The PDK used here is ASAP7 with modified .lib files: the timing, capacitance and power values were changed, while the .lef, .gds and wire RC files are unchanged. All results below are for the modified .lib, and differ from what the original PDK gives.

$ cat src/rtl/cpu_pkg.sv
// Shared CPU definitions used by the load path (and later the store path).
// Contents:
//   SZ_*      access size encodings carried on the size port
//   LD_*      load-unit FSM state constants
//   ld_misaligned()  flags a size/lane pair that cannot be issued to memory
package cpu_pkg;

  localparam logic [1:0] SZ_BYTE = 2'b00;
  localparam logic [1:0] SZ_HALF = 2'b01;
  localparam logic [1:0] SZ_WORD = 2'b10;
  localparam logic [1:0] SZ_RSVD = 2'b11;

  localparam logic [2:0] LD_IDLE = 3'd0;
  localparam logic [2:0] LD_REQ  = 3'd1;
  localparam logic [2:0] LD_DONE = 3'd2;
  localparam logic [2:0] LD_ERR  = 3'd3;
  localparam logic [2:0] LD_TOUT = 3'd4;

  // Reserved size is folded in here so the FSM has a single error test.
  function automatic logic ld_misaligned(input logic [1:0] size,
                                         input logic [1:0] lane);
    case (size)
      SZ_BYTE: return 1'b0;
      SZ_HALF: return lane[0];
      SZ_WORD: return |lane;
      SZ_RSVD: return 1'b1;
      default: return 1'b1;
    endcase
  endfunction

endpackage

$ cat src/rtl/load_extract.sv
// Combinational lane select and extension for loads.
// Ports:
//   mem_rdata  in  32  word read from memory, little-endian lanes
//   lane       in  2   byte offset within the word (addr[1:0])
//   size       in  2   SZ_BYTE / SZ_HALF / SZ_WORD
//   sign_ext   in  1   1 = sign-extend, 0 = zero-extend (byte/half)
//   data       out 32  extracted, extended result
module load_extract
  import cpu_pkg::*;
(
  input  logic [31:0] mem_rdata,
  input  logic [1:0]  lane,
  input  logic [1:0]  size,
  input  logic        sign_ext,
  output logic [31:0] data
);

  function automatic logic [31:0] ext8(input logic [7:0] b, input logic s);
    return {{24{s & b[7]}}, b};
  endfunction

  function automatic logic [31:0] ext16(input logic [15:0] h, input logic s);
    return {{16{s & h[15]}}, h};
  endfunction

  logic [7:0]  lane_b;
  logic [15:0] lane_h;

  always_comb begin
    case (lane)
      2'd0:    lane_b = mem_rdata[7:0];
      2'd1:    lane_b = mem_rdata[15:8];
      2'd2:    lane_b = mem_rdata[23:16];
      default: lane_b = mem_rdata[31:24];
    endcase
    // Halfwords are only issued at lane 0 or 2, so lane[1] picks the half.
    lane_h = lane[1] ? mem_rdata[31:16] : mem_rdata[15:0];
    case (size)
      SZ_BYTE: data = ext8(lane_b, sign_ext);
      SZ_HALF: data = ext16(lane_h, sign_ext);
      default: data = mem_rdata;
    endcase
  end

endmodule

$ cat src/rtl/mem_load_unit.sv
// Multi-cycle load path: accepts a load request, reads one word over a
// req/ack memory handshake, extracts the addressed byte/halfword and returns
// a registered result with a one-cycle done pulse. Misaligned/reserved-size
// requests and memory timeouts complete with err and never touch the bus.
// Ports:
//   clk, rst          clock, asynchronous active-high reset
//   start             one-cycle load request (ignored while busy)
//   addr, size        byte address and access size of the load
//   sign_ext          extension mode for byte/halfword
//   busy              high from the cycle after accept through the done cycle
//   done, err         completion pulse and error flag (valid together)
//   rdata             load result, held until the next done
//   mem_req, mem_addr word read request and word-aligned address
//   mem_ack, mem_rdata memory completion and read data
module mem_load_unit
  import cpu_pkg::*;
#(
  parameter int TIMEOUT = 16,
  parameter int CNT_W   = 5
)(
  input  logic        clk,
  input  logic        rst,
  input  logic        start,
  input  logic [31:0] addr,
  input  logic [1:0]  size,
  input  logic        sign_ext,
  output logic        busy,
  output logic        done,
  output logic        err,
  output logic [31:0] rdata,
  output logic        mem_req,
  output logic [31:0] mem_addr,
  input  logic        mem_ack,
  input  logic [31:0] mem_rdata
);

  localparam logic [CNT_W-1:0] CNT_LAST = CNT_W'(TIMEOUT - 1);

  logic [2:0]       state;
  logic [CNT_W-1:0] cnt;
  logic [1:0]       lane_q;
  logic [1:0]       size_q;
  logic             sign_q;
  logic [31:0]      ext_data;

  load_extract u_extract (
    .mem_rdata (mem_rdata),
    .lane      (lane_q),
    .size      (size_q),
    .sign_ext  (sign_q),
    .data      (ext_data)
  );

  // Request attributes only matter once REQ is reached, so they carry no reset.
  always_ff @(posedge clk) begin
    if (state == LD_IDLE && start) begin
      lane_q <= addr[1:0];
      size_q <= size;
      sign_q <= sign_ext;
    end
  end

  always_ff @(posedge clk or posedge rst) begin
    if (rst) begin
      state    <= LD_IDLE;
      cnt      <= '0;
      busy     <= 1'b0;
      done     <= 1'b0;
      err      <= 1'b0;
      rdata    <= '0;
      mem_req  <= 1'b0;
      mem_addr <= '0;
    end else begin
      done <= 1'b0;
      err  <= 1'b0;
      case (state)
        LD_IDLE: begin
          if (start) begin
            busy <= 1'b1;
            if (ld_misaligned(size, addr[1:0])) begin
              state <= LD_ERR;
              done  <= 1'b1;
              err   <= 1'b1;
            end else begin
              state    <= LD_REQ;
              mem_req  <= 1'b1;
              mem_addr <= {addr[31:2], 2'b00};
              cnt      <= '0;
            end
          end
        end
        LD_REQ: begin
          // Ack is tested first so a late ack on the last cycle still completes.
          if (mem_ack) begin
            rdata   <= ext_data;
            mem_req <= 1'b0;
            done    <= 1'b1;
            state   <= LD_DONE;
          end else if (cnt == CNT_LAST) begin
            mem_req <= 1'b0;
            done    <= 1'b1;
            err     <= 1'b1;
            state   <= LD_TOUT;
          end else begin
            cnt <= cnt + 1'b1;
          end
        end
        // DONE / ERR / TOUT: the completion cycle; start is dropped here.
        default: begin
          busy  <= 1'b0;
          state <= LD_IDLE;
        end
      endcase
    end
  end

endmodule

$ cat config.mk
export PLATFORM = asap7
export DESIGN_NAME = mem_load_unit
export DESIGN_NICKNAME = d
export VERILOG_FILES = /design/src/rtl/cpu_pkg.sv /design/src/rtl/load_extract.sv /design/src/rtl/mem_load_unit.sv
export SDC_FILE = /design/constraint.sdc
export NUM_CORES = 1
export LEC_CHECK = 0
export ABC_AREA = 1
export BUFFER_PORTS_ARGS = -buffer_cell BUFx4_ASAP7_75t_R
export CAP_MARGIN = 5
export CORE_ASPECT_RATIO = 1.25
export CORE_UTILIZATION = 50
export CORNER = TC
export CTS_BUF_LIST = BUFx4_ASAP7_75t_R
export CTS_CLUSTER_SIZE = 24
export DETAILED_ROUTE_END_ITERATION = 8
export GPL_ROUTABILITY_DRIVEN = 1
export PLACE_DENSITY = 0.83
export REMOVE_ABC_BUFFERS = 1
export SYNTH_ARGS = -nofsm -noshare
export SYNTH_HDL_FRONTEND = slang
export SYNTH_SLANG_ARGS = --single-unit
export TC_NLDM_LIB_FILES = /design/modified/asap7sc7p5t_AO_RVT_TT_nldm_211120.lib /design/modified/asap7sc7p5t_INVBUF_RVT_TT_nldm_220122.lib /design/modified/asap7sc7p5t_OA_RVT_TT_nldm_211120.lib /design/modified/asap7sc7p5t_SIMPLE_RVT_TT_nldm_211120.lib /design/modified/asap7sc7p5t_SEQ_RVT_TT_nldm_220123.lib
$ cat constraint.sdc
# times in ps, capacitances in fF
create_clock -name clk -period 690 [get_ports clk]
set_input_delay 69 -clock clk [delete_from_list [all_inputs] [get_ports clk]]
set_output_delay 69 -clock clk [all_outputs]
set_load 2 [all_outputs]
$ cat asap7_excerpts/config.mk
# From asap7/config.mk (excerpt)
# A value set with ?= is a default, which the design's own settings replace.
export DONT_USE_CELLS          = *x1p*_ASAP7* *xp*_ASAP7*
export DONT_USE_CELLS          += SDF* ICG*
export IO_PLACER_H             ?= M4
export IO_PLACER_V             ?= M5
export MIN_ROUTING_LAYER       ?= M2
export MIN_CLK_ROUTING_LAYER   ?= M4
export MAX_ROUTING_LAYER       ?= M7
$ cat asap7_excerpts/tech.lef
# From asap7/lef/asap7_tech_1x_201209.lef (excerpt)
LAYER M2
  TYPE ROUTING ;
  DIRECTION HORIZONTAL ;
  WIDTH 0.018 ;
  PITCH 0.045 0.036 ;
END M2
LAYER M3
  TYPE ROUTING ;
  DIRECTION VERTICAL ;
  PITCH 0.036 ;
  WIDTH 0.018 ;
END M3
LAYER M4
  TYPE ROUTING ;
  DIRECTION HORIZONTAL ;
  PITCH 0.048 ;
  WIDTH 0.024 ;
END M4
LAYER M5
  TYPE ROUTING ;
  DIRECTION VERTICAL ;
  PITCH 0.048 ;
  WIDTH 0.024 ;
END M5
LAYER M6
  TYPE ROUTING ;
  DIRECTION HORIZONTAL ;
  PITCH 0.064 ;
  WIDTH 0.032 ;
END M6
LAYER M7
  TYPE ROUTING ;
  DIRECTION VERTICAL ;
  PITCH 0.064 ;
  WIDTH 0.032 ;
  TYPE ROUTING ;
  DIRECTION VERTICAL ;
END M7
# From asap7/lef/asap7sc7p5t_28_R_1x_220121a.lef (excerpt)
SITE asap7sc7p5t
  CLASS CORE ;
  SIZE 0.054 BY 0.270 ;
END asap7sc7p5t
$ cat asap7_excerpts/setRC.tcl
# From asap7/setRC.tcl (excerpt)
# Resistance in kohm and capacitance in fF, per um of wire. Final timing uses extracted values instead.
set_layer_rc -layer M2 -resistance 4.62311E-02 -capacitance 1.84542E-01
set_layer_rc -layer M3 -resistance 3.63251E-02 -capacitance 1.53955E-01
set_layer_rc -layer M4 -resistance 2.03083E-02 -capacitance 1.89434E-01
set_layer_rc -layer M5 -resistance 1.93005E-02 -capacitance 1.71593E-01
set_layer_rc -layer M6 -resistance 1.18619E-02 -capacitance 1.76146E-01
set_layer_rc -layer M7 -resistance 1.25311E-02 -capacitance 1.47030E-01
set_wire_rc -signal -resistance 3.23151E-02 -capacitance 1.73323E-01
set_wire_rc -clock -resistance 5.13971E-02 -capacitance 1.44549E-01
$ cat asap7_excerpts/modified/cells.lib
/* modified .lib: these are not the original PDK's values */
/* An excerpt, not the whole library; the values are the modified ones that the flow read. It holds,
   for a selection of cell families, the type with the most instances after synthesis of run 1. It
   also covers part of the worst setup path after synthesis of run 1. Some of that path's arcs have
   their delay table, with only the index points near the path's slews and loads. Further tables are
   examples, with their first few index points only. All files have the units and conditions of the
   first. Everything else is left out. */
/* /design/modified/asap7sc7p5t_AO_RVT_TT_nldm_211120.lib (modified) */
library (asap7sc7p5t_AO_RVT_TT_nldm_211120) {
  delay_model : table_lookup;
  capacitive_load_unit (1,ff);
  leakage_power_unit : "1pW";
  time_unit : "1ps";
  voltage_unit : "1V";
  nom_voltage : 0.7;
  lu_table_template (delay_template_7x7_x1) {
    variable_1 : input_net_transition;
    variable_2 : total_output_net_capacitance;
  }
  power_lut_template (power_template_7x7_x1) {
    variable_1 : input_transition_time;
    variable_2 : total_output_net_capacitance;
  }
  cell (AOI21x1_ASAP7_75t_R) {
    area : 0.11664;
    leakage_power () {
      value : 168.855;
    }
    pin (Y) {
      direction : output;
      function : "(!A1 * !B) + (!A2 * !B)";
      timing () {
        related_pin : "A2";
        timing_sense : negative_unate;
        timing_type : combinational;
        cell_rise (delay_template_7x7_x1) {
          index_1 ("10, 20");
          index_2 ("0.36, 0.72, 1.44");
          values ( \
            "12.6542, 14.4146, 17.966", \
            "15.4617, 17.5042, 21.2904" \
          );
        }
      }
      internal_power () {
        related_pin : "B";
        when : "(!A1 * !A2)";
        rise_power (power_template_7x7_x1) {
          index_1 ("5, 10");
          index_2 ("0.36, 0.72");
          values ( \
            "0.281559, 0.28594", \
            "0.275182, 0.280631" \
          );
        }
      }
    }
    pin (A1) {
      direction : input;
      capacitance : 1.3239;
    }
    pin (A2) {
      direction : input;
      capacitance : 1.14631;
    }
    pin (B) {
      direction : input;
      capacitance : 1.3499;
    }
  }
}
/* /design/modified/asap7sc7p5t_INVBUF_RVT_TT_nldm_220122.lib (modified) */
library (asap7sc7p5t_INVBUF_RVT_TT_nldm_211120) {
  lu_table_template (delay_template_7x7_x1) {
    variable_1 : input_net_transition;
    variable_2 : total_output_net_capacitance;
  }
  cell (BUFx12f_ASAP7_75t_R) {
    area : 0.26244;
    pin (Y) {
      direction : output;
      function : "A";
      timing () {
        related_pin : "A";
        timing_sense : positive_unate;
        timing_type : combinational;
        cell_rise (delay_template_7x7_x1) {
          index_1 ("10, 20");
          index_2 ("11.52, 23.04, 46.08");
          values ( \
            "18.9606, 23.327, 31.4392", \
            "22.0846, 26.4541, 34.5423" \
          );
        }
      }
    }
    pin (A) {
      direction : input;
      capacitance : 2.08516;
    }
  }
  cell (BUFx2_ASAP7_75t_R) {
    area : 0.0729;
    leakage_power () {
      value : 256.481;
    }
    pin (Y) {
      direction : output;
      function : "A";
    }
    pin (A) {
      direction : input;
      capacitance : 0.475508;
    }
  }
  cell (INVx1_ASAP7_75t_R) {
    area : 0.04374;
    leakage_power () {
      value : 61.3906;
    }
    pin (Y) {
      direction : output;
      function : "!A";
      timing () {
        related_pin : "A";
        timing_sense : negative_unate;
        timing_type : combinational;
        cell_rise (delay_template_7x7_x1) {
          index_1 ("5, 10, 20");
          index_2 ("0.72, 1.44");
          values ( \
            "5.80201, 8.26665", \
            "7.30746, 9.75736", \
            "9.73829, 12.8256" \
          );
        }
      }
    }
    pin (A) {
      direction : input;
      capacitance : 0.539337;
    }
  }
}
/* /design/modified/asap7sc7p5t_OA_RVT_TT_nldm_211120.lib (modified) */
library (asap7sc7p5t_OA_RVT_TT_nldm_211120) {
  lu_table_template (delay_template_7x7_x1) {
    variable_1 : input_net_transition;
    variable_2 : total_output_net_capacitance;
  }
  cell (OAI21x1_ASAP7_75t_R) {
    area : 0.11664;
    leakage_power () {
      value : 198.921;
    }
    pin (Y) {
      direction : output;
      function : "(!A1 * !A2) + (!B)";
      timing () {
        related_pin : "A1";
        timing_sense : negative_unate;
        timing_type : combinational;
        cell_rise (delay_template_7x7_x1) {
          index_1 ("5, 10, 20");
          index_2 ("0.72, 1.44, 2.88");
          values ( \
            "12.088, 15.4222, 22.0395", \
            "13.8629, 17.2306, 23.8896", \
            "17.5444, 21.0869, 27.7691" \
          );
        }
      }
    }
    pin (A1) {
      direction : input;
      capacitance : 1.37938;
    }
    pin (A2) {
      direction : input;
      capacitance : 1.1811;
    }
    pin (B) {
      direction : input;
      capacitance : 1.55086;
    }
  }
}
/* /design/modified/asap7sc7p5t_SIMPLE_RVT_TT_nldm_211120.lib (modified) */
library (asap7sc7p5t_SIMPLE_RVT_TT_nldm_211120) {
  lu_table_template (delay_template_7x7_x1) {
    variable_1 : input_net_transition;
    variable_2 : total_output_net_capacitance;
  }
  power_lut_template (power_template_7x7_x1) {
    variable_1 : input_transition_time;
    variable_2 : total_output_net_capacitance;
  }
  cell (AND3x1_ASAP7_75t_R) {
    area : 0.08748;
    leakage_power () {
      value : 138.041;
    }
    pin (Y) {
      direction : output;
      function : "(A * B * C)";
    }
    pin (A) {
      direction : input;
      capacitance : 0.631038;
    }
    pin (B) {
      direction : input;
      capacitance : 0.591726;
    }
    pin (C) {
      direction : input;
      capacitance : 0.59095;
    }
  }
  cell (AND4x2_ASAP7_75t_R) {
    area : 0.11664;
    pin (Y) {
      direction : output;
      function : "(A * B * C * D)";
      timing () {
        related_pin : "B";
        timing_sense : positive_unate;
        timing_type : combinational;
        cell_rise (delay_template_7x7_x1) {
          index_1 ("20, 40");
          index_2 ("1.44, 2.88, 5.76");
          values ( \
            "29.6726, 33.4173, 39.4798", \
            "33.4471, 37.1821, 43.1928" \
          );
        }
      }
    }
    pin (A) {
      direction : input;
      capacitance : 0.635689;
    }
    pin (B) {
      direction : input;
      capacitance : 0.589736;
    }
    pin (C) {
      direction : input;
      capacitance : 0.587091;
    }
    pin (D) {
      direction : input;
      capacitance : 0.605423;
    }
  }
  cell (NAND2x1_ASAP7_75t_R) {
    area : 0.08748;
    leakage_power () {
      value : 138.678;
    }
    pin (Y) {
      direction : output;
      function : "(!A) + (!B)";
      internal_power () {
        related_pin : "B";
        rise_power (power_template_7x7_x1) {
          index_1 ("5, 10");
          index_2 ("0.72, 1.44");
          values ( \
            "0.269514, 0.280235", \
            "0.258911, 0.267311" \
          );
        }
      }
    }
    pin (A) {
      direction : input;
      capacitance : 0.960478;
    }
    pin (B) {
      direction : input;
      capacitance : 0.960621;
    }
  }
  cell (NAND3x1_ASAP7_75t_R) {
    area : 0.16038;
    pin (Y) {
      direction : output;
      function : "(!A) + (!B) + (!C)";
      timing () {
        related_pin : "B";
        timing_sense : negative_unate;
        timing_type : combinational;
        cell_rise (delay_template_7x7_x1) {
          index_1 ("20, 40, 80");
          index_2 ("1.44, 2.88");
          values ( \
            "22.0388, 28.307", \
            "29.3966, 36.294", \
            "40.1864, 49.5775" \
          );
        }
      }
    }
    pin (A) {
      direction : input;
      capacitance : 1.25477;
    }
    pin (B) {
      direction : input;
      capacitance : 1.22252;
    }
    pin (C) {
      direction : input;
      capacitance : 1.17176;
    }
  }
  cell (NOR2x1_ASAP7_75t_R) {
    area : 0.08748;
    leakage_power () {
      value : 86.1659;
    }
    pin (Y) {
      direction : output;
      function : "(!A * !B)";
    }
    pin (A) {
      direction : input;
      capacitance : 0.831129;
    }
    pin (B) {
      direction : input;
      capacitance : 0.844259;
    }
  }
  cell (NOR2x2_ASAP7_75t_R) {
    area : 0.1458;
    pin (Y) {
      direction : output;
      function : "(!A * !B)";
      timing () {
        related_pin : "B";
        timing_sense : negative_unate;
        timing_type : combinational;
        cell_fall (delay_template_7x7_x1) {
          index_1 ("10, 20, 40");
          index_2 ("2.88, 5.76, 11.52");
          values ( \
            "14.7696, 20.9555, 32.9963", \
            "18.9802, 25.4211, 37.3864", \
            "25.0717, 33.4554, 46.4915" \
          );
        }
      }
    }
    pin (A) {
      direction : input;
      capacitance : 1.60256;
    }
    pin (B) {
      direction : input;
      capacitance : 1.70219;
    }
  }
  cell (OR3x1_ASAP7_75t_R) {
    area : 0.08748;
    leakage_power () {
      value : 116.568;
    }
    pin (Y) {
      direction : output;
      function : "(A) + (B) + (C)";
      timing () {
        related_pin : "A";
        timing_sense : positive_unate;
        timing_type : combinational;
        cell_rise (delay_template_7x7_x1) {
          index_1 ("5, 10");
          index_2 ("0.72, 1.44, 2.88");
          values ( \
            "15.0343, 18.4924, 25.0642", \
            "16.9279, 20.3794, 26.9616" \
          );
        }
      }
    }
    pin (A) {
      direction : input;
      capacitance : 0.561934;
    }
    pin (B) {
      direction : input;
      capacitance : 0.525409;
    }
    pin (C) {
      direction : input;
      capacitance : 0.525681;
    }
  }
  cell (TIEHIx1_ASAP7_75t_R) {
    area : 0.04374;
    leakage_power () {
      value : 1.43801;
    }
    pin (H) {
      direction : output;
      function : "1";
    }
  }
  cell (XOR2x2_ASAP7_75t_R) {
    area : 0.16038;
    leakage_power () {
      value : 287.154;
    }
    pin (Y) {
      direction : output;
      function : "(A * !B) + (!A * B)";
      timing () {
        related_pin : "A";
        timing_sense : positive_unate;
        timing_type : combinational;
        when : "!B";
        cell_rise (delay_template_7x7_x1) {
          index_1 ("5, 10");
          index_2 ("1.44, 2.88");
          values ( \
            "16.5741, 19.385", \
            "17.442, 20.251" \
          );
        }
      }
    }
    pin (A) {
      direction : input;
      capacitance : 0.930045;
    }
    pin (B) {
      direction : input;
      capacitance : 0.981751;
    }
  }
}
/* /design/modified/asap7sc7p5t_SEQ_RVT_TT_nldm_220123.lib (modified) */
library (asap7sc7p5t_SEQ_RVT_TT_nldm_220123) {
  lu_table_template (delay_template_7x7) {
    variable_1 : input_net_transition;
    variable_2 : total_output_net_capacitance;
  }
  power_lut_template (passive_power_template_7x1) {
    variable_1 : input_transition_time;
  }
  cell (DFFASRHQNx1_ASAP7_75t_R) {
    area : 0.37908;
    leakage_power () {
      value : 323.182;
    }
    pin (QN) {
      direction : output;
      function : "IQN";
      timing () {
        related_pin : "CLK";
        timing_sense : non_unate;
        timing_type : rising_edge;
        cell_rise (delay_template_7x7) {
          index_1 ("5, 10");
          index_2 ("0.72, 1.44");
          values ( \
            "34.3616, 37.8366", \
            "35.5172, 38.9911" \
          );
        }
      }
    }
    pin (CLK) {
      direction : input;
      capacitance : 0.546221;
      internal_power () {
        when : "(!D * !RESETN * !SETN * !QN)";
        rise_power (passive_power_template_7x1) {
          index_1 ("5, 10, 20");
          values ( \
            "0.347118, 0.34334, 0.336996" \
          );
        }
      }
    }
    pin (D) {
      direction : input;
      capacitance : 0.662781;
    }
    pin (RESETN) {
      direction : input;
      capacitance : 0.872952;
    }
    pin (SETN) {
      direction : input;
      capacitance : 1.27375;
    }
    ff (IQN,IQNN) {
      clear : "!SETN";
      clocked_on : "CLK";
      next_state : "!D";
      preset : "!RESETN";
    }
  }
}
# results with the modified .lib
Word level (Yosys, flattened, before mapping) --
Index checks and enable logic that the tools add are counted.
Cells by class: reductions and logical operators 13, mux-type cells 30, add/sub/neg operators 1, equality and inequality tests 13, bitwise logic cells 4
Operator list (count):
- 32-bit case mux with 2 select lines | 1
- 8-bit case mux with 3 select lines | 1
- 5-bit 2-to-1 mux | 4
- 16-bit 2-to-1 mux | 1
- 1-bit 2-to-1 mux | 12
- 5-bit case mux with 2 select lines | 1
- 3-bit 2-to-1 mux | 3
- 2-bit != test, second input constant | 4
- 1-bit case mux with 2 select lines | 4
- 2-bit by 1-bit equality test with 1-bit output, second input constant | 3
- 2-bit equality test, second input constant | 3
- 2-bit logical NOT | 3
- 3-bit case mux with 2 select lines | 1
- 2-bit AND reduction | 3
- 5-bit by 1-bit adder with 5-bit output, second input constant | 1
- 5-bit by 4-bit equality test with 1-bit output, second input constant | 1
- 5-bit AND reduction | 1
- 1-bit case mux with 4 select lines | 1
- 4-bit AND reduction | 1
- 3-bit by 1-bit equality test with 1-bit output, second input constant | 1
- 3-bit logical NOT | 1
- 3-bit != test, second input constant | 1
- 3-bit AND reduction | 1
- 1-bit bitwise AND | 2
- 5 further kinds | 6
Storage, ports and cells: word-level logic and storage cells 72, output and inout port bits 68, input port bits 71, bits in registers 79

Longest topological paths before layout --
Gate-level depths: netlist of run 1.
depth in word-level cells 7, mapped depth 9, depth with buffers taken out 7

Hierarchy --
Synthesis of run 1 repeated with hierarchy kept, for this count alone.
Second synthesis, totals: cells, all modules 535, area total of the unflattened synthesis 73.629 µm²
Modules (own cells, without submodules):
- mem_load_unit | instances 1, area each 54.383 µm², cells each 381
- load_extract | instances 1, area each 19.246 µm², cells each 154

Worst setup path after synthesis of run 1 --
No wires, ideal clock.
kind input to register, from input port mem_rdata[31], to register rdata[24], buffers on the path 2, arrival time 233.4 ps, cell stages on the path 7, data required time 671.1 ps, setup slack 437.7 ps, cell sequence NAND2x1 > NAND3x1 > AND4x2 > BUFx12f > NOR2x2 > BUFx12f > AOI21x1
Between the ends: longest elaborated chain between the ends 3, elaborated cells on any way between the ends 5, classes of those cells 3 x mux; 2 x bitwise
Ends and longest elaborated chain:
- start, declared | RTL line mem_load_unit.sv:34 | input logic [31:0] mem_rdata
- 8-bit case mux with 3 select lines / 16-bit 2-to-1 mux (equally long branches) | RTL line load_extract.sv:30, load_extract.sv:37
- 1-bit bitwise AND (on tied branches) | RTL line load_extract.sv:19, load_extract.sv:23
- 32-bit case mux with 2 select lines (*) | RTL line load_extract.sv:38 | case (size)
- end signal, assigned | RTL line mem_load_unit.sv:95 | rdata <= ext_data;
- end, declared | RTL line mem_load_unit.sv:30 | output logic [31:0] rdata,
Every way passes the cells marked *; elsewhere a longest branch is shown, timed or not. A chain may end at the register's enable or synchronous reset.

Worst setup path after layout of run 1 --
from register state[2], to register cnt[3]
Between the ends: longest elaborated chain between the ends 3, elaborated cells on any way between the ends 9, classes of those cells 5 x eq/ne; 1 x mux; 3 x reduce/logical
Ends and longest elaborated chain:
- start, declared | RTL line mem_load_unit.sv:39 | logic [2:0] state;
- start signal, assigned | RTL line mem_load_unit.sv:65 | state <= LD_IDLE;
- start signal, assigned | RTL line mem_load_unit.sv:81 | state <= LD_ERR;
- start signal, assigned | RTL line mem_load_unit.sv:85 | state <= LD_REQ;
- 3-bit by 1-bit equality test with 1-bit output / 3-bit logical NOT (equally long branches) | RTL line mem_load_unit.sv:76 | case (state)
- 2-bit != test (no line) / 2-bit nonzero test (equally long branches)
- 5-bit AND reduction (no line)
- end signal, assigned | RTL line mem_load_unit.sv:105 | cnt <= cnt + 1'b1;
- end, declared | RTL line mem_load_unit.sv:40 | logic [CNT_W-1:0] cnt;
Parallel ways exist; a longest one is shown, timed or not.

Cells and area after synthesis of run 1, for the excerpt's cell types --
Cells by type:
- INVx1 | count 95, total area 4.155 µm²
- AOI21x1 | count 86, total area 10.031 µm²
- DFFASRHQNx1 | count 74, total area 28.052 µm²
- NAND2x1 | count 55, total area 4.811 µm²
- NOR2x1 | count 53, total area 4.636 µm²
- AND3x1 | count 20, total area 1.750 µm²
- OAI21x1 | count 14, total area 1.633 µm²
- BUFx2 | count 14, total area 1.021 µm²
- NAND3x1 | count 8, total area 1.283 µm²
- XOR2x2 | count 4, total area 0.642 µm²
- OR3x1 | count 3, total area 0.262 µm²
- BUFx12f | count 2, total area 0.525 µm²
- NOR2x2 | count 1, total area 0.146 µm²
- AND4x2 | count 1, total area 0.117 µm²
- TIEHIx1 | count 1, total area 0.044 µm²
- other types (16) | count 73, total area 7.975 µm²
- all cells | count 504, total area 67.083 µm²

Cell delays on the worst setup path before layout of run 1 --
No wires, ideal clock.
Start of the path: kind input to register, input arrival 69.0 ps
Arc by arc:
- NAND2x1 | timing arc A to Y, edges rise to fall, slew at the input 0.0 ps, load 2.13 fF, arc delay 10.9 ps, arrival at the output 79.9 ps
- NAND3x1 | timing arc B to Y, edges fall to rise, slew at the input 20.5 ps, load 1.81 fF, arc delay 23.8 ps, arrival at the output 103.8 ps
- AND4x2 | timing arc B to Y, edges rise to rise, slew at the input 30.8 ps, load 2.09 fF, arc delay 33.4 ps, arrival at the output 137.1 ps
- BUFx12f | timing arc A to Y, edges rise to rise, slew at the input 15.7 ps, load 12.74 fF, arc delay 21.2 ps, arrival at the output 158.4 ps
- NOR2x2 | timing arc B to Y, edges rise to fall, slew at the input 14.6 ps, load 8.96 fF, arc delay 29.7 ps, arrival at the output 188.0 ps
- BUFx12f | timing arc A to Y, edges fall to fall, slew at the input 46.0 ps, load 11.45 fF, arc delay 30.3 ps, arrival at the output 218.3 ps
- AOI21x1 | timing arc A2 to Y, edges fall to rise, slew at the input 13.1 ps, load 0.66 fF, arc delay 15.1 ps, arrival at the output 233.4 ps
End of the path: arrival time 233.4 ps, data required time 671.1 ps, setup slack 437.7 ps

# results with the modified .lib
==> results of run 1 <==
==> kinds of logic (layout without fill, tap and decap cells) <==
family,count (synthesis),count (layout),synth area share
XOR/XNOR,5,5,0.0122
other,2,76,0.00130
AO/OA/AOI/OAI,129,129,0.215
flip-flops,79,79,0.440
buffers and inverters,124,253,0.102
AND/OR/NAND/NOR,165,165,0.230
==> power breakdown <==
group	total [mW]	switching, mW	internal, mW	leakage [nW]
Combinational	0.493	0.256	0.238	66.9
Clock	0.0984	0.0598	0.0386	3.31
Sequential	0.346	0.0470	0.299	16.4
Total	0.937	0.363	0.575	86.6
==> worst min path at each step <==
| stage | end | cells after the start |
|---|---|---|
| 2_1_floorplan | rdata[6] | 1 |
| 3_3_place_gp | rdata[6] | 1 |
| 3_5_place_dp | mem_addr[7] | 1 |
| 4_1_cts | mem_addr[21] | 3 |
| 5_1_grt | mem_addr[10] | 3 |
| 6_report | mem_addr[21] | 3 |
==> per-stage QoR <==
stage,total power [mW],utilization,hold WS [ps],setup WS (ps),cell area [um^2]
finish,0.937,0.665,39.3,240,87.1
global route,0.969,0.665,36.4,220,87.1
CTS,0.942,0.665,38.0,237,87.1
detailed placement,0.848,0.647,45.5,216,84.7
global placement,0.841,0.647,44.8,224,84.7
floorplan,0.702,-,42.1,118,67.8
==> Yosys cell counts <==
master,n
TIEHIx1_ASAP7_75t_R,1
NAND3x2_ASAP7_75t_R,1
OAI21x1_ASAP7_75t_R,14
BUFx6f_ASAP7_75t_R,1
BUFx12f_ASAP7_75t_R,2
NOR2x1_ASAP7_75t_R,53
XNOR2x1_ASAP7_75t_R,1
AOI21x1_ASAP7_75t_R,86
AND3x1_ASAP7_75t_R,20
DFFASRHQNx1_ASAP7_75t_R,74
AND4x2_ASAP7_75t_R,1
NAND3x1_ASAP7_75t_R,8
AND2x2_ASAP7_75t_R,19
INVx2_ASAP7_75t_R,3
OA21x2_ASAP7_75t_R,5
INVx1_ASAP7_75t_R,95
NAND2x2_ASAP7_75t_R,2
NOR2x2_ASAP7_75t_R,1
AOI22x1_ASAP7_75t_R,1
BUFx2_ASAP7_75t_R,14
AND4x1_ASAP7_75t_R,1
OAI22x1_ASAP7_75t_R,1
BUFx4f_ASAP7_75t_R,1
TIELOx1_ASAP7_75t_R,1
DFFHQNx1_ASAP7_75t_R,5
OR3x1_ASAP7_75t_R,3
BUFx3_ASAP7_75t_R,8
XOR2x2_ASAP7_75t_R,4
AO21x1_ASAP7_75t_R,22
NAND2x1_ASAP7_75t_R,55
OR2x2_ASAP7_75t_R,1
==> layout make-up <==
cell class	count	share of cell area
clock inverter	7	0.0164
inverter	98	0.0499
clock buffer	9	0.0105
timing repair buffer	139	0.162
sequential	79	0.339
tie	76	0.0382
multi-input combinational	299	0.352
tap	94	0.0315
==> sequential cells by signal, summed over array words and instances, names as in the netlist, 2 cells and up <==
name and count:
cnt 5, lane_q 2, mem_addr 30, rdata 32
size_q 2, state 3
==> layer usage <==
layer  global-route usage  vias to the layer above  wire length (um)
M3                  0.196                      313               703
M1                      -                     1874                 -
M4                 0.0280                      125               118
M7                      0                        -                 0
M2                  0.180                     2605               423
M6                      0                        0                 0
M5                 0.0579                        0               144
==> critical path, cell delays in order (launching register included) <==
cell and delay [ps]:
DFFASRHQNx1_ASAP7_75t_R 46, AND2x2_ASAP7_75t_R 26, AND3x1_ASAP7_75t_R 102, INVx2_ASAP7_75t_R 123, NAND2x1_ASAP7_75t_R 90, OAI21x1_ASAP7_75t_R 24
NAND2x1_ASAP7_75t_R 16
==> flow_results.xml, run 1 <==
<?xml version="1.0" encoding="UTF-8"?>
<metrics>
  <group name="run_status">
    <metric name="outcome" unit="">complete, no violations</metric>
  </group>
  <group name="synthesis">
    <metric name="synth.avg_cell_area" unit="um^2">0.133</metric>
    <metric name="synth.cell_area" unit="um^2">67.1</metric>
    <metric name="synth_seq_area_share" unit="">0.440</metric>
    <metric name="synth_warnings" unit="">1</metric>
    <metric name="yosys.cell_types.count" unit="">31</metric>
    <metric name="synth_top_cells_by_area" unit="">DFFASRHQNx1_ASAP7_75t_R 42%, AOI21x1_ASAP7_75t_R 15%, NAND2x1_ASAP7_75t_R 7.2%</metric>
    <metric name="synth-seq-cells" unit="">79</metric>
    <metric name="synthCells" unit="">504</metric>
    <metric name="synth_largest_type_area_fraction" unit="">0.418</metric>
    <metric name="library_cell_occupying_the_most_area_in_the_post_synthesis_netlist" unit="">DFFASRHQNx1_ASAP7_75t_R</metric>
  </group>
  <group name="clock_network">
    <metric name="post-cts-setup-buffer-count" unit="">0</metric>
    <metric name="clk-insertion-delay-late" unit="ps">62</metric>
    <metric name="clockBufferDepth" unit="">2</metric>
    <metric name="cts_buffers" unit="">9</metric>
    <metric name="cts_tree" unit="">built</metric>
    <metric name="clkSinkCount" unit="">79</metric>
    <metric name="holdBufCountCts" unit="">0</metric>
    <metric name="clk_transition_reported_paths" unit="ps">31</metric>
    <metric name="cts_htree_levels" unit="">3</metric>
    <metric name="quantity_of_gates_resized_following_cts" unit="">0</metric>
    <metric name="ctsRootBufferMaster" unit="">BUFx4_ASAP7_75t_R</metric>
  </group>
  <group name="final_layout">
    <metric name="layout.nets" unit="">773</metric>
    <metric name="insertedDiodeCount" unit="">0</metric>
    <metric name="layout_cell_share_with_drive_strength_beyond_1" unit="">0.274</metric>
    <metric name="synthToLayoutAreaGrowth" unit="%">29.8</metric>
    <metric name="mostFrequentLayoutCell" unit="">BUFx4_ASAP7_75t_R</metric>
    <metric name="layout.area.seq" unit="um^2">29.5</metric>
    <metric name="multi_input_comb_area" unit="um^2">30.7</metric>
    <metric name="num-fill-cells" unit="">720</metric>
    <metric name="final_cell_mix" unit="">145 x BUFx4_ASAP7_75t_R, 94 x INVx1_ASAP7_75t_R, 86 x AOI21x1_ASAP7_75t_R</metric>
    <metric name="final-instance-count-excl-fill" unit="">801</metric>
  </group>
  <group name="floorplanning">
    <metric name="placement_rows" unit="">47</metric>
    <metric name="die_area" unit="um^2">185</metric>
    <metric name="starting_density" unit="">0.513</metric>
    <metric name="die_w" unit="um">12.4</metric>
    <metric name="floorplan.io_pins" unit="">139</metric>
    <metric name="dieHeight" unit="um">15.0</metric>
    <metric name="core_region_area" unit="um^2">131</metric>
  </group>
  <group name="placed_design">
    <metric name="weighted_congestion_at_the_end_of_routability_driven_global_placement" unit="">0.571</metric>
    <metric name="numPortBuffers" unit="">136</metric>
    <metric name="cell_count_after_placement" unit="">785</metric>
    <metric name="place_hpwl" unit="um">1120</metric>
  </group>
  <group name="worst_setup_path">
    <metric name="worstSetupStartpoint" unit="">state[2]</metric>
    <metric name="reg2regPathDepth" unit="">6</metric>
    <metric name="cp.required" unit="ps">739</metric>
    <metric name="timing_worst_setup_path_type" unit="">flop to flop</metric>
    <metric name="reg2reg_setup_slack" unit="ps">240</metric>
    <metric name="cp-start-kind" unit="">flop</metric>
    <metric name="regToRegEndpoint" unit="">cnt[3]</metric>
    <metric name="setup.worst_path.end" unit="">cnt[3]</metric>
    <metric name="endpoint_kind" unit="">flop</metric>
    <metric name="worstPathMaxFanout" unit="">40</metric>
    <metric name="critPathArrivalTime" unit="ps">499</metric>
    <metric name="r2r_start" unit="">state[2]</metric>
  </group>
  <group name="routing">
    <metric name="ant_nets" unit="">0</metric>
    <metric name="wl_per_cell" unit="um">1.73</metric>
    <metric name="finalWirelength" unit="um">1390</metric>
    <metric name="dr.first_iter.drc_count" unit="">67</metric>
    <metric name="drc_violations_left" unit="">0</metric>
    <metric name="vias" unit="">4917</metric>
    <metric name="drt_pass1_iterations" unit="">3</metric>
    <metric name="route.detailed.vias_per_inst" unit="">6.14</metric>
  </group>
  <group name="timing">
    <metric name="max_slew.worst_pin.slew" unit="ps">243</metric>
    <metric name="fmax" unit="GHz">2.22</metric>
    <metric name="maxSlewViolCount" unit="">0</metric>
    <metric name="clock-skew-final" unit="ps">4.18</metric>
    <metric name="min_period" unit="ps">450</metric>
    <metric name="hold_violations" unit="">0</metric>
    <metric name="min_period_over_period" unit="">0.653</metric>
    <metric name="setup_tns_final" unit="ps">0</metric>
    <metric name="rsz_0062_raised_after_global_routing" unit="">no</metric>
    <metric name="final-setup-viol-count" unit="">0</metric>
    <metric name="maxSlewHeadroom" unit="">0.242</metric>
  </group>
  <group name="global_route">
    <metric name="grt_first_pass_wirelength" unit="um">2250</metric>
    <metric name="grt_overflow_total" unit="">0</metric>
    <metric name="grt_start_max_net_pins" unit="">44</metric>
    <metric name="number_of_global_route_vias_before_repair" unit="">4850</metric>
    <metric name="grtUsageTotal" unit="">0.0943</metric>
  </group>
  <group name="pwr">
    <metric name="power_per_cell_area" unit="nW/um^2">10800</metric>
    <metric name="max-vdd-ir-drop" unit="uV">3800</metric>
    <metric name="cellLeakagePower" unit="nW">86.6</metric>
  </group>
  <group name="job">
    <metric name="timing.max_cap.violations" unit="">0</metric>
  </group>
  <group name="min_path">
    <metric name="timing.hold.worst.class" unit="">primary input to flop</metric>
    <metric name="hold_path.startpoint" unit="">addr[21]</metric>
  </group>
</metrics>
(Power assumes the default switching activity.)
==> inputs of run 2 (changes only) <==
Clock period 690 ps to 445 ps, I/O delays scaled along.
# results with the modified .lib
==> flow_results.xml, run 2 (synthesized netlist as in run 1, its figures left out) <==
<?xml version="1.0" encoding="UTF-8"?>
<metrics>
  <group name="timing">
    <metric name="hold_violations" unit="">0</metric>
    <metric name="max_slew.worst_pin.slew" unit="ps">228</metric>
    <metric name="min_period" unit="ps">316</metric>
    <metric name="rsz_0062_raised_after_global_routing" unit="">no</metric>
    <metric name="clock-skew-final" unit="ps">4.44</metric>
    <metric name="setup_tns_final" unit="ps">0</metric>
    <metric name="maxSlewViolCount" unit="">0</metric>
    <metric name="maxSlewHeadroom" unit="">0.289</metric>
    <metric name="final-setup-viol-count" unit="">0</metric>
    <metric name="min_period_over_period" unit="">0.710</metric>
    <metric name="fmax" unit="GHz">3.17</metric>
  </group>
  <group name="clock_network">
    <metric name="clkSinkCount" unit="">79</metric>
    <metric name="cts_buffers" unit="">9</metric>
    <metric name="holdBufCountCts" unit="">0</metric>
    <metric name="post-cts-setup-buffer-count" unit="">0</metric>
    <metric name="clk_transition_reported_paths" unit="ps">29</metric>
    <metric name="cts_tree" unit="">built</metric>
    <metric name="quantity_of_gates_resized_following_cts" unit="">0</metric>
    <metric name="clk-insertion-delay-late" unit="ps">62</metric>
    <metric name="ctsRootBufferMaster" unit="">BUFx4_ASAP7_75t_R</metric>
    <metric name="cts_htree_levels" unit="">3</metric>
    <metric name="clockBufferDepth" unit="">2</metric>
  </group>
  <group name="job">
    <metric name="timing.max_cap.violations" unit="">0</metric>
  </group>
  <group name="pwr">
    <metric name="power_per_cell_area" unit="nW/um^2">16600</metric>
    <metric name="max-vdd-ir-drop" unit="uV">5410</metric>
    <metric name="cellLeakagePower" unit="nW">87.4</metric>
    <metric name="power.switching_fraction" unit="">0.386</metric>
    <metric name="p_seq_frac" unit="">0.367</metric>
    <metric name="p_switching" unit="uW">554</metric>
    <metric name="p_int" unit="uW">883</metric>
    <metric name="share_comb_of_total_power" unit="">0.540</metric>
    <metric name="share_clk_of_total_power" unit="">0.093</metric>
  </group>
  <group name="worst_setup_path">
    <metric name="cp_slowest_stage_delay" unit="ps">74</metric>
    <metric name="cp-start-kind" unit="">flop</metric>
    <metric name="crit_cells" unit="">6</metric>
    <metric name="endpoint_kind" unit="">flop</metric>
    <metric name="crit_path_top_delay_cell" unit="">NOR2x2_ASAP7_75t_R</metric>
    <metric name="reg2regPathDepth" unit="">6</metric>
    <metric name="cp_num_buf_inv" unit="">1</metric>
    <metric name="critPathArrivalTime" unit="ps">362</metric>
    <metric name="cpLargestDelayFamily" unit="">simple AND/OR/NAND/NOR gates</metric>
    <metric name="timing_worst_setup_path_type" unit="">flop to flop</metric>
    <metric name="cp.required" unit="ps">491</metric>
    <metric name="worstPathMaxFanout" unit="">16</metric>
    <metric name="critical_path_cell_sequence" unit="">INVx2, NAND2x1, NAND3x1, AND4x2, NOR2x2, AOI21x1</metric>
  </group>
  <group name="floorplanning">
    <metric name="die_area" unit="um^2">185</metric>
    <metric name="dieHeight" unit="um">15.0</metric>
    <metric name="starting_density" unit="">0.513</metric>
    <metric name="core_region_area" unit="um^2">131</metric>
    <metric name="placement_rows" unit="">47</metric>
    <metric name="die_w" unit="um">12.4</metric>
    <metric name="floorplan.io_pins" unit="">139</metric>
  </group>
  <group name="final_layout">
    <metric name="final_cell_mix" unit="">145 x BUFx4_ASAP7_75t_R, 95 x INVx1_ASAP7_75t_R, 86 x AOI21x1_ASAP7_75t_R</metric>
    <metric name="mostFrequentLayoutCell" unit="">BUFx4_ASAP7_75t_R</metric>
    <metric name="max_reg_flops" unit="">32</metric>
    <metric name="layout.nets" unit="">776</metric>
    <metric name="largest-register" unit="">rdata</metric>
    <metric name="num-fill-cells" unit="">700</metric>
    <metric name="layout_cell_share_with_drive_strength_beyond_1" unit="">0.276</metric>
    <metric name="synthToLayoutAreaGrowth" unit="%">29.4</metric>
    <metric name="reg.largest.list" unit="">rdata x32, mem_addr x30, cnt x5</metric>
    <metric name="insertedDiodeCount" unit="">0</metric>
    <metric name="final_core_utilization" unit="">0.663</metric>
  </group>
  <group name="placed_design">
    <metric name="numPortBuffers" unit="">136</metric>
    <metric name="place_hpwl" unit="um">1140</metric>
    <metric name="weighted_congestion_at_the_end_of_routability_driven_global_placement" unit="">0.563</metric>
  </group>
  <group name="routing">
    <metric name="route.detailed.vias_per_inst" unit="">6.07</metric>
    <metric name="m3_length" unit="um">720</metric>
    <metric name="drc_violations_left" unit="">0</metric>
    <metric name="drt_pass1_iterations" unit="">3</metric>
    <metric name="m2_length" unit="um">429</metric>
    <metric name="vias" unit="">4884</metric>
    <metric name="amount_of_wire_on_m4_after_detailed_routing" unit="um">110</metric>
    <metric name="ant_nets" unit="">0</metric>
    <metric name="wl_per_cell" unit="um">1.75</metric>
    <metric name="finalWirelength" unit="um">1410</metric>
    <metric name="dr.first_iter.drc_count" unit="">135</metric>
  </group>
  <group name="global_route">
    <metric name="grtUsageTotal" unit="">0.0968</metric>
    <metric name="grt_overflow_total" unit="">0</metric>
    <metric name="grt_start_max_net_pins" unit="">41</metric>
    <metric name="grt_first_pass_wirelength" unit="um">2280</metric>
    <metric name="number_of_global_route_vias_before_repair" unit="">4815</metric>
  </group>
  <group name="run_status">
    <metric name="outcome" unit="">complete, no violations</metric>
  </group>
  <group name="min_path">
    <metric name="timing.hold.worst.class" unit="">primary input to flop</metric>
    <metric name="whs_path_depth" unit="">3</metric>
  </group>
</metrics>
run 2: cell type report:
| type | instances | area, um^2 | area share |
|---|---|---|---|
| tie | 76 | 3.32 | 0.0383 |
| inverter | 98 | 4.34 | 0.0501 |
| multi-input combinational | 299 | 30.7 | 0.353 |
| sequential | 79 | 29.5 | 0.340 |
| clock inverter | 7 | 0.787 | 0.00907 |
| timing repair buffer | 142 | 14.5 | 0.167 |
| clock buffer | 9 | 0.919 | 0.0106 |
| tap | 94 | 2.74 | 0.0316 |
run 2: through the flow:
stage                     setup WS (ps)  area, um^2  std cells  total power [mW]  hold slack [ps]
final                               129        86.8        804              1.44             17.3
after detailed placement            133        85.1        788              1.32             45.5
after global routing                117        86.8        804              1.49             13.3
after floorplan                    -123        67.8        552              1.09             42.1
after CTS                           132        86.8        804              1.44             16.3
after global placement              141        85.1        788              1.30             44.4
run 2: final timing paths:
| path | from | slack (ps) | endpoint |
|---|---|---|---|
| setup / recovery | lane_q[1] | 129 | rdata[18] |
| hold / removal | addr[5] | 17 | mem_addr[5] |
| setup reg to reg | lane_q[1] | 129 | rdata[18] |
| hold reg to reg | mem_addr[30] | 44 | mem_addr[30] |
| max in group asynchronous | rst | 304 | err |
| min in group asynchronous | rst | 26 | mem_addr[30] |
run 2: metal layers:
layer  vias to the layer above  track usage  share of wire
M2                        2588        0.188           0.30
M6                           2            0              0
M7                           -            0              0
M3                         291        0.200           0.51
M1                        1880            -              -
M4                         121       0.0221          0.078
M5                           2       0.0658           0.10
run 2: worst min-delay path, cell delays in order:
cell and delay [ps]:
BUFx4_ASAP7_75t_R 21, NOR2x1_ASAP7_75t_R 15, AOI21x1_ASAP7_75t_R 12
run 2: power by group through the flow:
| stage | logic (mW) | clock network (mW) | registers, mW |
|---|---|---|---|
| 2_1_floorplan | 0.551 | 0 | 0.537 |
| 3_3_place_gp | 0.770 | 0 | 0.534 |
| 3_5_place_dp | 0.779 | 0 | 0.538 |
| 4_1_cts | 0.780 | 0.136 | 0.528 |
| 5_1_grt | 0.811 | 0.143 | 0.533 |
| 6_report | 0.776 | 0.134 | 0.527 |
==> inputs of run 3 (changes only) <==
Settings changed: PLACE_DENSITY 0.83 to 0.86.
Clock period 445 ps to 290 ps, I/O delays scaled along.
# results with the modified .lib
==> flow_results.xml, run 3 (synthesized netlist as in run 1, its figures left out) <==
<?xml version="1.0" encoding="UTF-8"?>
<metrics>
  <group name="run_status">
    <metric name="outcome" unit="">complete, no violations</metric>
  </group>
  <group name="clock_network">
    <metric name="cts_buffers" unit="">9</metric>
    <metric name="quantity_of_gates_resized_following_cts" unit="">0</metric>
    <metric name="clkSinkCount" unit="">79</metric>
    <metric name="cts_tree" unit="">built</metric>
    <metric name="holdBufCountCts" unit="">14</metric>
    <metric name="clk-insertion-delay-late" unit="ps">63</metric>
    <metric name="post-cts-setup-buffer-count" unit="">0</metric>
    <metric name="clk_transition_reported_paths" unit="ps">28</metric>
    <metric name="cts_htree_levels" unit="">3</metric>
    <metric name="ctsRootBufferMaster" unit="">BUFx4_ASAP7_75t_R</metric>
    <metric name="clockBufferDepth" unit="">2</metric>
  </group>
  <group name="worst_setup_path">
    <metric name="cp-start-kind" unit="">flop</metric>
    <metric name="endpoint_kind" unit="">flop</metric>
    <metric name="worstPathMaxFanout" unit="">16</metric>
    <metric name="critPathArrivalTime" unit="ps">329</metric>
    <metric name="timing_worst_setup_path_type" unit="">flop to flop</metric>
    <metric name="cp.required" unit="ps">337</metric>
  </group>
  <group name="floorplanning">
    <metric name="dieHeight" unit="um">15.0</metric>
    <metric name="core_region_area" unit="um^2">131</metric>
    <metric name="starting_density" unit="">0.513</metric>
    <metric name="floorplan.io_pins" unit="">139</metric>
    <metric name="die_area" unit="um^2">185</metric>
    <metric name="die_w" unit="um">12.4</metric>
    <metric name="placement_rows" unit="">47</metric>
  </group>
  <group name="final_layout">
    <metric name="layout_cell_share_with_drive_strength_beyond_1" unit="">0.311</metric>
    <metric name="synthToLayoutAreaGrowth" unit="%">35.0</metric>
    <metric name="insertedDiodeCount" unit="">0</metric>
    <metric name="reg.largest.list" unit="">rdata x32, mem_addr x30, cnt x5</metric>
    <metric name="final_cell_mix" unit="">145 x BUFx4_ASAP7_75t_R, 94 x INVx1_ASAP7_75t_R, 86 x AOI21x1_ASAP7_75t_R</metric>
    <metric name="layout.nets" unit="">811</metric>
    <metric name="largest-register" unit="">rdata</metric>
    <metric name="mostFrequentLayoutCell" unit="">BUFx4_ASAP7_75t_R</metric>
    <metric name="max_reg_flops" unit="">32</metric>
  </group>
  <group name="global_route">
    <metric name="grt_first_pass_wirelength" unit="um">2290</metric>
    <metric name="grt_overflow_total" unit="">0</metric>
    <metric name="number_of_global_route_vias_before_repair" unit="">4970</metric>
    <metric name="grtUsageTotal" unit="">0.0968</metric>
    <metric name="grt_start_max_net_pins" unit="">31</metric>
  </group>
  <group name="placed_design">
    <metric name="numPortBuffers" unit="">136</metric>
    <metric name="place_hpwl" unit="um">1150</metric>
    <metric name="weighted_congestion_at_the_end_of_routability_driven_global_placement" unit="">0.589</metric>
  </group>
  <group name="timing">
    <metric name="final-setup-viol-count" unit="">0</metric>
    <metric name="maxSlewHeadroom" unit="">0.584</metric>
    <metric name="clock-skew-final" unit="ps">5.02</metric>
    <metric name="fmax" unit="GHz">3.54</metric>
    <metric name="min_period" unit="ps">282</metric>
    <metric name="max_slew.worst_pin.slew" unit="ps">133</metric>
    <metric name="maxSlewViolCount" unit="">0</metric>
    <metric name="final_layout_worst_hold_slack" unit="ps">2.23</metric>
    <metric name="min_period_over_period" unit="">0.974</metric>
    <metric name="hold_violations" unit="">0</metric>
    <metric name="rsz_0062_raised_after_global_routing" unit="">no</metric>
  </group>
  <group name="pwr">
    <metric name="power_per_cell_area" unit="nW/um^2">24900</metric>
    <metric name="cellLeakagePower" unit="nW">94.5</metric>
    <metric name="design_power_total" unit="mW">2.26</metric>
    <metric name="max-vdd-ir-drop" unit="uV">9290</metric>
  </group>
  <group name="routing">
    <metric name="vias" unit="">5080</metric>
    <metric name="dr.first_iter.drc_count" unit="">72</metric>
    <metric name="drc_violations_left" unit="">0</metric>
    <metric name="ant_nets" unit="">0</metric>
    <metric name="finalWirelength" unit="um">1450</metric>
    <metric name="route.detailed.vias_per_inst" unit="">6.05</metric>
    <metric name="wl_per_cell" unit="um">1.73</metric>
    <metric name="drt_pass1_iterations" unit="">4</metric>
  </group>
  <group name="min_path">
    <metric name="timing.hold.worst.class" unit="">primary input to flop</metric>
  </group>
  <group name="job">
    <metric name="timing.max_cap.violations" unit="">0</metric>
  </group>
</metrics>
[run 3: changes by cell type in the layout (fill, tap and decap cells not counted)]
cell | previous run | this run
BUFx2_ASAP7_75t_R | 0 | 26
BUFx3_ASAP7_75t_R | 4 | 9
BUFx6f_ASAP7_75t_R | 2 | 6
CKINVDCx5p33_ASAP7_75t_R | 0 | 1
CKINVDCx6p67_ASAP7_75t_R | 1 | 2
CKINVDCx8_ASAP7_75t_R | 0 | 1
INVx1_ASAP7_75t_R | 95 | 94
INVx2_ASAP7_75t_R | 6 | 4
[run 3: metrics by stage]
step	cells	TNS, ps	util	area (um^2)	setup slack [ps]
2_1_floorplan	552	-11007	-	67.8	-278
3_3_place_gp	797	0	0.658	86.1	28.2
3_5_place_dp	797	0	0.658	86.1	17.9
4_1_cts	827	0	0.685	89.7	11.5
5_1_grt	839	0	0.692	90.6	0.896
6_report	839	0	0.692	90.6	7.65
[run 3: final timing paths]
check | from | to | slack [ps] | depth (start not counted)
max in group asynchronous | rst | done | 198 | 3
hold reg to reg | rdata[7] | rdata[7] | 44 | 1
hold / removal | addr[16] | mem_addr[16] | 2 | 3
setup reg to reg | lane_q[1] | rdata[27] | 8 | 6
min in group asynchronous | rst | mem_addr[18] | 9 | 2
setup / recovery | lane_q[1] | rdata[27] | 8 | 6
[run 3: power breakdown]
part	internal, mW	switching (mW)	total (mW)
Combinational	0.582	0.629	1.21
Sequential	0.710	0.106	0.816
Clock	0.0904	0.140	0.231
Total	1.38	0.875	2.26
[run 3: area by class of cell]
class	count	area, um^2
fillers	646	40.3
inverters	98	4.34
well taps	94	2.74
tie cells	76	3.32
multi-input cells	299	30.7
repair buffers	177	17.4
clock inverters	7	1.62
clock buffers	9	0.919
flip-flops and latches	79	29.5
[run 3: critical path, stage by stage (launching register included)]
cell                  delay, ps
DFFHQNx1_ASAP7_75t_R         60
INVx2_ASAP7_75t_R            27
NAND2x1_ASAP7_75t_R          23
NAND3x1_ASAP7_75t_R          29
AND4x2_ASAP7_75t_R           35
NOR2x2_ASAP7_75t_R           53
AOI21x1_ASAP7_75t_R          32
[run 3: per-layer routing]
| metal | global-route usage | routed length, um |
|---|---|---|
| M2 | 0.191 | 442 |
| M3 | 0.202 | 759 |
| M4 | 0.0226 | 125 |
| M5 | 0.0586 | 123 |
| M6 | 0 | 0 |
| M7 | 0 | 0 |
